<file path="config.mk">
export PLATFORM = ihp-sg13g2
export DESIGN_NAME = serial_frame_tx_arbiter
export DESIGN_NICKNAME = d
export VERILOG_FILES = /design/src/rtl/serial_frame_tx_arbiter.sv
export SDC_FILE = /design/constraint.sdc
export NUM_CORES = 1
export LEC_CHECK = 0
export BUFFER_PORTS_ARGS = -buffer_cell sg13g2_buf_4
export CAP_MARGIN = 15
export CORE_ASPECT_RATIO = 0.7
export CORE_MARGIN = 22
export CORE_UTILIZATION = 45
export DETAILED_ROUTE_END_ITERATION = 12
export PLACE_DENSITY = 0.71
export SLEW_MARGIN = 20
export SYNTH_ARGS = -nofsm -noshare
export SYNTH_HDL_FRONTEND = slang
export SYNTH_SLANG_ARGS = --single-unit
</file>
<file path="constraint.sdc">
create_clock -name clk -period 1.83 [get_ports clk]
set_input_delay 0.366 -clock clk [delete_from_list [all_inputs] [get_ports clk]]
set_output_delay 0.366 -clock clk [all_outputs]
set_load 0.02 [all_outputs]
</file>
<file path="src/rtl/serial_frame_tx_arbiter.sv">
// Round-robin arbiter for four requesters that serializes the winner's frame
// (start, 2-bit port, length, MSB-first payload, stop) onto one idle-high line.
module serial_frame_tx_arbiter #(
    parameter int DATA_W = 8,
    parameter int LEN_W  = 4
) (
    input  logic                  clk,
    input  logic                  rst,
    input  logic [3:0]            req,
    input  logic [4*DATA_W-1:0]   data_in,
    input  logic [4*LEN_W-1:0]    len_in,
    output logic [3:0]            grant,
    output logic                  busy,
    output logic [1:0]            cur,
    output logic                  sout,
    output logic                  done,
    output logic                  err
);

    localparam int MAX_CNT = (DATA_W > LEN_W) ? DATA_W : LEN_W;
    localparam int CNT_W   = $clog2(MAX_CNT);

    typedef enum logic [2:0] {IDLE, START, ADDR, LEN, DATA, STOP} state_t;

    state_t              state_q, state_d;
    logic [1:0]          ptr_q;
    logic [1:0]          cur_q;
    logic [3:0]          grant_q;
    logic                err_q;
    logic [CNT_W-1:0]    cnt_q;
    logic [DATA_W-1:0]   data_q;
    logic [LEN_W-1:0]    len_q;
    logic [LEN_W-1:0]    len_sh;

    logic [1:0]          win;
    logic [1:0]          idx;
    logic                found;
    logic [DATA_W-1:0]   data_sel;
    logic [LEN_W-1:0]    len_sel;
    logic                len_ok;
    logic                arb;

    // First requesting index at or after the round-robin pointer
    always_comb begin
        win   = ptr_q;
        found = 1'b0;
        idx   = '0;
        for (int k = 0; k < 4; k++) begin
            idx = ptr_q + 2'(k);
            if (!found && req[idx]) begin
                win   = idx;
                found = 1'b1;
            end
        end
    end

    always_comb begin
        data_sel = '0;
        len_sel  = '0;
        for (int i = 0; i < 4; i++) begin
            if (win == 2'(i)) begin
                data_sel = data_in[i*DATA_W +: DATA_W];
                len_sel  = len_in[i*LEN_W +: LEN_W];
            end
        end
    end

    assign len_ok = (32'(len_sel) <= 32'(DATA_W));
    assign arb    = (state_q == IDLE) && (req != 4'b0000);

    always_ff @(posedge clk or negedge rst) begin
        if (!rst) state_q <= IDLE;
        else      state_q <= state_d;
    end

    always_comb begin
        state_d = state_q;
        case (state_q)
            IDLE:    if (arb && len_ok) state_d = START;
            START:   state_d = ADDR;
            ADDR:    if (cnt_q == '0) state_d = LEN;
            LEN:     if (cnt_q == '0) state_d = (len_q == '0) ? STOP : DATA;
            DATA:    if (cnt_q == '0) state_d = STOP;
            STOP:    state_d = IDLE;
            default: state_d = IDLE;
        endcase
    end

    // Control: pointer, grant/err pulses and per-field bit counter
    always_ff @(posedge clk or negedge rst) begin
        if (!rst) begin
            ptr_q   <= '0;
            cur_q   <= '0;
            grant_q <= '0;
            err_q   <= 1'b0;
            cnt_q   <= '0;
        end else begin
            grant_q <= '0;
            err_q   <= 1'b0;
            if (arb) begin
                cur_q   <= win;
                ptr_q   <= win + 2'd1;
                grant_q <= 4'b0001 << win;
                err_q   <= !len_ok;
            end
            case (state_q)
                START:   cnt_q <= CNT_W'(1);
                ADDR:    cnt_q <= (cnt_q == '0) ? CNT_W'(LEN_W - 1) : cnt_q - 1'b1;
                LEN:     cnt_q <= (cnt_q == '0) ? CNT_W'(len_q - 1'b1) : cnt_q - 1'b1;
                DATA:    cnt_q <= cnt_q - 1'b1;
                default: cnt_q <= cnt_q;
            endcase
        end
    end

    // Latched frame contents shift MSB-first while their field is on the line
    always_ff @(posedge clk) begin
        if (arb) begin
            data_q <= data_sel;
            len_q  <= len_sel;
            len_sh <= len_sel;
        end else begin
            if (state_q == LEN)  len_sh <= len_sh << 1;
            if (state_q == DATA) data_q <= data_q << 1;
        end
    end

    always_comb begin
        sout = 1'b1;
        case (state_q)
            START:   sout = 1'b0;
            ADDR:    sout = cnt_q[0] ? cur_q[1] : cur_q[0];
            LEN:     sout = len_sh[LEN_W-1];
            DATA:    sout = data_q[DATA_W-1];
            default: sout = 1'b1;
        endcase
    end

    assign busy  = (state_q != IDLE);
    assign done  = (state_q == STOP);
    assign grant = grant_q;
    assign err   = err_q;
    assign cur   = cur_q;

endmodule

</file>
==> flow_summary_export.csv, run 1 <==
group,metric,value,unit
timing,final-hold-violation-count,0,
synthesis,synthMuxAreaShare,0.210,
layout,final_cells,284,
die,fp.coreArea,7520,um^2
grt,grt_max_degree,9,
timing,fmax,0.717,GHz
synthesis,synth-warning-count,1,
cts,clock-root-buffer,"buf_4",
timing,layout_worst_path_cycle_share,0.763,
cts,cts_sinks,31,
min_path,hp-class,"reg -> reg",
timing,slew_violations,0,
synthesis,syn-instance-count,190,
synthesis,synth_xor_xnor_area_share,0.0167,
grt,grt_pass1_wl,12000,um
routing,drt-metal2-wl,3450,um
cts,clk-insertion-delay-late,0.22,ns
synthesis,ys_ff_latch,31,
layout,final_nets,339,
pwr,pwr-share-seq,0.466,
setup_path,crit_type,"reg -> out",
timing,hold_ws,0.295,ns
die,die_x,149,um
setup_path,cp-start-kind,"flop",
placed_design,port_buffers,63,
routing,viasPerCell,5.76,
cts,cts_tree,"done",
synthesis,synth_comb_area_leader,"multiplexers",
routing,drc,0,
timing,tns,0,ns
pwr,p_int,2.22,mW
pwr,p_total,3.12,mW
setup_path,critPathMaxFanout,6,
setup_path,cp-end-kind,"output port",
setup_path,regToRegSetupSlack,0.46,ns
cts,cts_buffers,9,
synthesis,yosys.area_share.simple,0.172,
layout,ff_latch_area,1520,um^2
placed_design,dp_hpwl,6310,um
pwr,ir_drop,4930,uV
routing,wirelength,7570,um
cts,clock_path_buffers,2,
cts,cts_max_level,3,
synthesis,ys_seq_area_frac,0.438,
setup_path,r2r_cells,7,
pwr,leakagePower,215,nW
synthesis,netlist_area,3470,um^2
pwr,p_per_area,672,nW/um^2
pwr,clock_power_share,0.109,
setup_path,r2r_start,"ptr_q[1]",
synthesis,synth_area_leader_cell,"dfrbpq_1",
layout,area_delta_synth_final,33.6,%
synthesis,ys_types,28,
synthesis,ys_top_cells_by_area,"dfrbpq_1, mux4_1, mux2_1",
pwr,p_switching,897,uW
timing,clock_skew,0.00436,ns
routing,metal3_length,4040,um
placed_design,gp_congestion,0.591,
routing,dr.pass1.iters,4,
setup_path,timing.rr.end,"data_q[2]",
timing,fin_crit,1.40,ns
placed_design,placed_cells,274,
routing,route.metal4.wl,53,um
run_status,outcome,"finished clean",
pwr,p_sw_frac,0.288,
die,taps,0,
synthesis,synth_compound_area_frac,0.105,
grt,grtUsageTotal,0.0624,
layout,drive_above_1_share,0.268,
flow_run,max_cap_violations,0,
synthesis,yosysTopAreaCellShare,0.438,
cts,cts_setup_buffers,0,
synthesis,syn_avg_cell_area,18.3,um^2
layout,multi_input_area,1750,um^2
timing,drv_fanout,0,
cts,path_clk_slew,0.04,ns
grt,antenna_found_initial,0,
cts,ctsHoldBuffers,0,
timing,worst_slew_pin_slew,0.336,ns
pwr,p_comb_frac,0.426,
setup_path,critical_path.endpoint,"sout",
grt,gr-total-overflow,0,
grt,first_global_vias,1843,
layout,diodes,0,
die,die_h,117,um
die,io_pins,64,
routing,via_count,1635,
setup_path,crit_path_start,"state_q[2]",
layout,fill_cells,381,
timing,slew_headroom,0.866,
timing,setup_viol,0,
cts,post_cts_resized,0,
timing,rsz0062_at_grt,"false",
routing,drt_iter0_markers,67,
setup_path,worstPathArrival,1.03,ns
die,die_area,17500,um^2
setup_path,critPathRequiredTime,1.46,ns
routing,wl_per_cell,26.7,um
routing,final_antenna_net_count,0,
die,initial_core_util,0.462,
die,core.rowCount,19,
==> cells in the final DEF (no fill, tap or decap), types with 2 or more instances in the layout <==
cell / count
o21ai_1: 23
and3_1: 6
a21oi_1: 8
nand2_1: 15
nor2_1: 10
mux2_1: 15
buf_4: 72
inv_1: 13
tiehi: 16
or2_1: 3
or3_1: 3
dfrbpq_1: 31
nand3_1: 5
nor2b_1: 3
nor3_1: 7
buf_2: 3
xnor2_1: 4
nand2b_1: 8
mux4_1: 12
nand4_1: 2
a22oi_1: 4
a21o_1: 2
buf_1: 15
==> power groups by stage <==
stage / registers, mW / logic (mW) / clock network [mW]
3_5_place_dp: 1.46 / 1.33 / 0
2_1_floorplan: 1.44 / 0.986 / 0
6_report: 1.45 / 1.33 / 0.339
4_1_cts: 1.45 / 1.33 / 0.348
3_3_place_gp: 1.46 / 1.31 / 0
5_1_grt: 1.48 / 1.46 / 0.378
==> flip-flops by register name, summed over array words and instances (netlist names) <==
signal and cells:
cur 2, err 1, cnt_q 3, ptr_q 2
len_sh 4, len_q 4, data_q 8, grant 4
state_q 3
==> through the flow <==
stage	instance area, um^2	util	setup slack, ns
after global placement	4500	0.599	0.284
after CTS	4640	0.617	0.440
after global routing	4640	0.617	0.336
final	4640	0.617	0.434
after detailed placement	4500	0.599	0.244
after floorplan	3580	-	0.473
==> layer usage <==
| metal | share of wire | vias to the layer above | track usage |
|---|---|---|---|
| Metal1 | - | 889 | - |
| Metal2 | 0.46 | 728 | 0.129 |
| Metal3 | 0.53 | 16 | 0.121 |
| Metal4 | 0.0070 | 2 | 0 |
| Metal5 | 0.0030 | - | 0 |
==> Yosys cell counts <==
cell and instances:
a21o_1 2, a21oi_1 8, a221oi_1 1, a22oi_1 4, and2_1 1, and3_1 6, buf_1 3, buf_2 6
buf_4 2, buf_8 1, dfrbpq_1 31, inv_1 12, mux2_1 15, mux4_1 12, nand2_1 15, nand2b_1 8
nand3_1 5, nand3b_1 1, nand4_1 2, nor2_1 10, nor2b_1 3, nor3_1 7, nor4_2 1, o21ai_1 23
or2_1 3, or3_1 3, tiehi 1, xnor2_1 4
==> worst max-delay path, cell delays in order, from the launching register on <==
cell and delay (ns):
dfrbpq_1 0.24, buf_1 0.15, nand2b_1 0.13, o21ai_1 0.11, a22oi_1 0.09, buf_4 0.11
==> worst min-delay path by stage <==
stage / from / endpoint / slack (ns) / depth (start not counted)
final: len_sh[0] / len_sh[0] / 0.29 / 2
after floorplan: data_q[0] / data_q[0] / 0.27 / 2
after detailed placement: data_q[0] / data_q[0] / 0.29 / 2
after global routing: data_q[0] / data_q[0] / 0.33 / 2
after global placement: data_q[0] / data_q[0] / 0.28 / 2
after CTS: len_sh[0] / len_sh[0] / 0.30 / 2
==> cell families after synthesis <==
group | after synthesis
AND/OR/NAND/NOR | 65
buffers and inverters | 24
multiplexers | 27
AO/OA/AOI/OAI | 38
XOR/XNOR | 4
other | 1
flip-flops | 31
==> final cells by class <==
cell class / count / share of cell area
sequential: 31 / 0.328
inverter: 12 / 0.0141
tie: 16 / 0.0250
timing repair buffer: 81 / 0.227
clock inverter: 1 / 0.00117
multi-input combinational: 134 / 0.377
clock buffer: 9 / 0.0282
(Power assumes the default switching activity.)
==> run 2, diff against run 1 <==
==> constraint.sdc (replaced) <==
create_clock -name clk -period 1.3 [get_ports clk]
set_input_delay 0.26 -clock clk [delete_from_list [all_inputs] [get_ports clk]]
set_output_delay 0.26 -clock clk [all_outputs]
set_load 0.02 [all_outputs]
==> flow_summary_export.csv, run 2 (synthesized netlist as in run 1, its figures left out) <==
group,metric,value,unit
layout,fin_area,4900,um^2
grt,gr-total-overflow,0,
min_path,hp-class,"in -> async",
routing,top_layer_used,"Metal4",
die,core.rowCount,19,
routing,wl_per_cell,25.2,um
layout,drive_above_1_share,0.298,
timing,fin_crit,1.20,ns
routing,drc,0,
layout,final_cell_mix,"buf_4, dfrbpq_1, buf_1",
routing,drt-metal2-wl,3540,um
timing,setup_viol,0,
cts,clock_path_buffers,2,
cts,path_clk_slew,0.04,ns
setup_path,critPathMaxFanout,5,
timing,rsz0062_at_grt,"false",
pwr,leakagePower,201,nW
layout,final_common_cell,"buf_4",
cts,cts_buffers,9,
die,die_area,17500,um^2
setup_path,crit_type,"reg -> reg",
layout,fin_util,0.652,
cts,cts_setup_buffers,0,
layout,multi_input_area,1750,um^2
routing,dr.pass1.iters,4,
layout,regMostFlops,"data_q",
timing,clock_skew,0.00376,ns
routing,final_antenna_net_count,0,
grt,grtUsageTotal,0.0628,
cts,cts_sinks,31,
flow_run,max_cap_violations,0,
layout,diodes,0,
run_status,outcome,"finished clean",
routing,drt_iter0_markers,36,
pwr,p_comb_frac,0.449,
layout,fill_cells,374,
placed_design,port_buffers,63,
setup_path,cp-end-kind,"flop",
timing,slew_headroom,0.895,
layout,area_delta_synth_final,41.2,%
setup_path,crit_path_top_delay_cell,"mux4_1",
timing,drv_fanout,0,
cts,clock-root-buffer,"buf_4",
setup_path,worstPathArrival,1.31,ns
die,die_h,117,um
setup_path,critPathRequiredTime,1.41,ns
placed_design,post_dp_cell_area,4740,um^2
grt,grt_pass1_wl,12000,um
pwr,p_per_area,939,nW/um^2
cts,clk-insertion-delay-late,0.22,ns
grt,first_global_vias,1892,
die,die_x,149,um
routing,via_count,1663,
die,taps,0,
cts,cts_max_level,3,
routing,viasPerCell,5.45,
pwr,clock_power_share,0.105,
pwr,p_sw_frac,0.285,
pwr,ir_drop,11900,uV
timing,fmax,0.832,GHz
die,io_pins,64,
timing,slew_violations,0,
pwr,p_int,3.29,mW
routing,wirelength,7690,um
grt,antenna_found_initial,0,
layout,ff_latch_area,1520,um^2
die,initial_core_util,0.462,
layout,largest_register_ffs,8,
die,fp.coreArea,7520,um^2
placed_design,gp_congestion,0.591,
layout,final_nets,360,
routing,route.metal4.wl,126,um
routing,metal3_length,4020,um
pwr,p_total,4.60,mW
timing,final-hold-violation-count,0,
pwr,pwr-share-seq,0.446,
cts,cts_tree,"done",
timing,layout_worst_path_cycle_share,0.925,
timing,worst_slew_pin_slew,0.262,ns
placed_design,dp_hpwl,6390,um
setup_path,critPathMaxStageDelay,0.26,ns
grt,grt_max_degree,9,
setup_path,crit_chain,"nand2b_1, a21o_1, nand3_1, buf_4, mux4_1, nor4_2, or3_1",
pwr,p_switching,1.31,mW
setup_path,cp-start-kind,"flop",
[run 2: changes by cell type in the layout (fill, tap and decap cells not counted)]
| cell | delta |
|---|---|
| buf_1 | +11 |
| buf_4 | +4 |
| buf_8 | +4 |
| dfrbpq_1 | -3 |
| dfrbpq_2 | +3 |
| buf_2 | +2 |
| and2_1 | -1 |
| and2_2 | +1 |
| nand2_1 | -1 |
| nand2_2 | +1 |
[run 2: power groups by stage]
stage / Combinational, mW / Clock [mW] / Sequential (mW)
floorplan: 1.39 / 0 / 2.03
global placement: 2.03 / 0 / 2.05
global route: 2.26 / 0.530 / 2.08
CTS: 2.07 / 0.497 / 2.05
detailed placement: 2.05 / 0 / 2.06
finish: 2.06 / 0.483 / 2.05
[run 2: final timing paths]
kind                           start    endpoint  slack, ns  cells past startpoint
min in group clk           data_q[0]   data_q[0]       0.29                      2
hold reg to reg            data_q[0]   data_q[0]       0.29                      2
setup reg to reg            ptr_q[1]  state_q[0]        0.1                      7
max in group asynchronous        rst    grant[3]       0.75                      2
setup / recovery            ptr_q[1]  state_q[0]        0.1                      7
hold / removal                   rst         err       0.26                      1
[run 2: final cells by class]
cell class | count | share of cell area
inverters | 12 | 0.0133
flip-flops and latches | 31 | 0.311
tie cells | 16 | 0.0237
multi-input cells | 134 | 0.358
clock inverters | 1 | 0.00111
repair buffers | 102 | 0.266
clock buffers | 9 | 0.0267
[run 2: stage by stage]
step	setup TNS [ns]	hold slack, ns	cells	setup slack (ns)
6_report	0	0.263	305	0.0981
5_1_grt	0	0.244	305	0.00927
4_1_cts	0	0.257	305	0.0345
3_5_place_dp	-0.0838	0.283	295	-0.0426
3_3_place_gp	-0.0146	0.281	295	-0.0146
2_1_floorplan	0	0.266	205	0.0493
[run 2: worst max-delay path: cells and delay by family (launching register included)]
family	cells	cell delay [ns]
AOI/OAI and AO/OA	1	0.12
buffers and inverters	1	0.12
DFF	1	0.21
and+or+nand+nor	4	0.38
muxes	1	0.26
[run 2: metal layers]
metal | GRT usage | up-vias
Metal5 | 0 | -
Metal4 | 0.00105 | 0
Metal3 | 0.117 | 17
Metal2 | 0.134 | 716
Metal1 | - | 930
[run 2: timing repair]
| item | in CTS | in global routing |
|---|---|---|
| hold buffers | 0 | 0 |
| endpoints found under the setup margin | 0 | 8 |
| resized for setup | 0 | 8 |
==> run 3, diff against run 2 <==
--- a/config.mk
+++ b/config.mk
@@ -8,10 +8,10 @@
 export BUFFER_PORTS_ARGS = -buffer_cell sg13g2_buf_4
 export CAP_MARGIN = 15
 export CORE_ASPECT_RATIO = 0.7
-export CORE_MARGIN = 22
-export CORE_UTILIZATION = 45
+export CORE_MARGIN = 20
+export CORE_UTILIZATION = 57
 export DETAILED_ROUTE_END_ITERATION = 12
-export PLACE_DENSITY = 0.71
+export PLACE_DENSITY = 0.87
 export SLEW_MARGIN = 20
 export SYNTH_ARGS = -nofsm -noshare
 export SYNTH_HDL_FRONTEND = slang
==> constraint.sdc (replaced) <==
create_clock -name clk -period 1.5 [get_ports clk]
set_input_delay 0.3 -clock clk [delete_from_list [all_inputs] [get_ports clk]]
set_output_delay 0.3 -clock clk [all_outputs]
set_load 0.02 [all_outputs]
==> flow_summary_export.csv, run 3 (synthesized netlist as in run 1, its figures left out) <==
group,metric,value,unit
timing,drv_fanout,0,
pwr,p_per_area,829,nW/um^2
layout,final_nets,345,
routing,via_count,1694,
layout,multi_input_area,1750,um^2
die,initial_core_util,0.619,
layout,final_cell_mix,"buf_4, dfrbpq_1, o21ai_1",
setup_path,timing.rr.end,"state_q[0]",
timing,clock_skew,0.00489,ns
setup_path,cp-end-kind,"flop",
timing,fin_crit,1.36,ns
timing,layout_setup_ws,0.143,ns
cts,post_cts_resized,0,
die,core.rowCount,16,
layout,fin_area,4700,um^2
flow_run,max_cap_violations,0,
routing,wirelength,7910,um
run_status,outcome,"finished clean",
grt,grtUsageTotal,0.0819,
placed_design,dp_worst_setup_slack,0.00508,ns
routing,drt_iter0_markers,98,
timing,tns,0,ns
cts,clock-root-buffer,"buf_4",
cts,cts_sinks,31,
cts,cts_buffers,9,
routing,final_antenna_net_count,0,
placed_design,placed_cells,280,
cts,path_clk_slew,0.04,ns
routing,drc,0,
timing,final-hold-violation-count,0,
setup_path,cp-start-kind,"flop",
placed_design,port_buffers,63,
layout,drive_above_1_share,0.272,
setup_path,crit_type,"reg -> reg",
placed_design,gp_congestion,0.575,
timing,hold_ws,0.286,ns
timing,slew_headroom,0.900,
timing,layout_worst_path_cycle_share,0.904,
grt,gr-total-overflow,0,
setup_path,worstPathArrival,1.46,ns
die,taps,0,
layout,fill_cells,222,
pwr,ir_drop,5590,uV
pwr,p_total,3.90,mW
layout,diodes,0,
setup_path,r2r_cells,7,
cts,clk-insertion-delay-late,0.22,ns
layout,fin_util,0.839,
pwr,leakagePower,95.1,nW
die,io_pins,64,
timing,setup_viol,0,
timing,slew_violations,0,
routing,dr.pass1.iters,4,
cts,cts_setup_buffers,0,
layout,final_cells,290,
routing,wl_per_cell,27.3,um
min_path,hp-class,"in -> async",
setup_path,regToRegSetupSlack,0.14,ns
setup_path,r2r_start,"ptr_q[1]",
timing,worst_slew_pin_slew,0.250,ns
placed_design,dp_hpwl,6420,um
setup_path,critPathMaxFanout,7,
layout,ff_latch_area,1520,um^2
timing,rsz0062_at_grt,"false",
cts,ctsHoldBuffers,0,
layout,area_delta_synth_final,35.5,%
grt,grt_pass1_wl,12200,um
grt,grt_max_degree,9,
layout,final_common_cell,"buf_4",
placed_design,post_dp_cell_area,4560,um^2
grt,antenna_found_initial,0,
cts,clock_path_buffers,2,
timing,fmax,0.737,GHz
die,die_area,14000,um^2
setup_path,critPathRequiredTime,1.61,ns
die,die_x,133,um
layout,largest_register_ffs,8,
cts,cts_max_level,3,
die,die_h,105,um
cts,cts_tree,"done",
die,fp.coreArea,5600,um^2
routing,viasPerCell,5.84,
grt,first_global_vias,1810,
layout,regMostFlops,"data_q",
[run 3: cell count changes in the layout (fill, tap and decap cells not counted)]
cell,previous run,this run
nand2_2,1,0
buf_1,26,18
dfrbpq_1,28,31
nand2_1,14,15
buf_4,76,72
and2_1,0,1
buf_8,4,1
dfrbpq_2,3,0
and2_2,1,0
[run 3: critical path: stages (launching register included)]
cell	delay, ns
dfrbpq_1	0.24
nand2b_1	0.11
a21o_1	0.12
nand3_1	0.05
buf_1	0.16
mux4_1	0.30
nor4_2	0.15
or3_1	0.11
[run 3: layout make-up]
type                       count  area share
clock buffer                   9      0.0278
clock inverter                 1     0.00116
inverter                      12      0.0139
multi-input combinational    134       0.372
sequential                    31       0.323
tie                           16      0.0247
timing repair buffer          87       0.237
[run 3: worst max-delay path by stage]
stage | from | to
final | ptr_q[1] | state_q[0]
after global routing | ptr_q[1] | data_q[5]
after CTS | ptr_q[1] | state_q[0]
after detailed placement | req[0] | state_q[0]
after global placement | req[3] | state_q[0]
after floorplan | req[1] | state_q[0]
[run 3: where the power goes]
part           total (mW)  internal (mW)  switching, mW
clock network       0.415          0.221          0.194
registers            1.78           1.62          0.162
logic                1.70          0.902          0.800
total                3.90           2.74           1.16
[run 3: routing by layer]
| layer | track usage | wire [um] |
|---|---|---|
| Metal4 | 0.00172 | 186 |
| Metal2 | 0.197 | 3980 |
| Metal3 | 0.137 | 3740 |
| Metal5 | 0 | 0 |
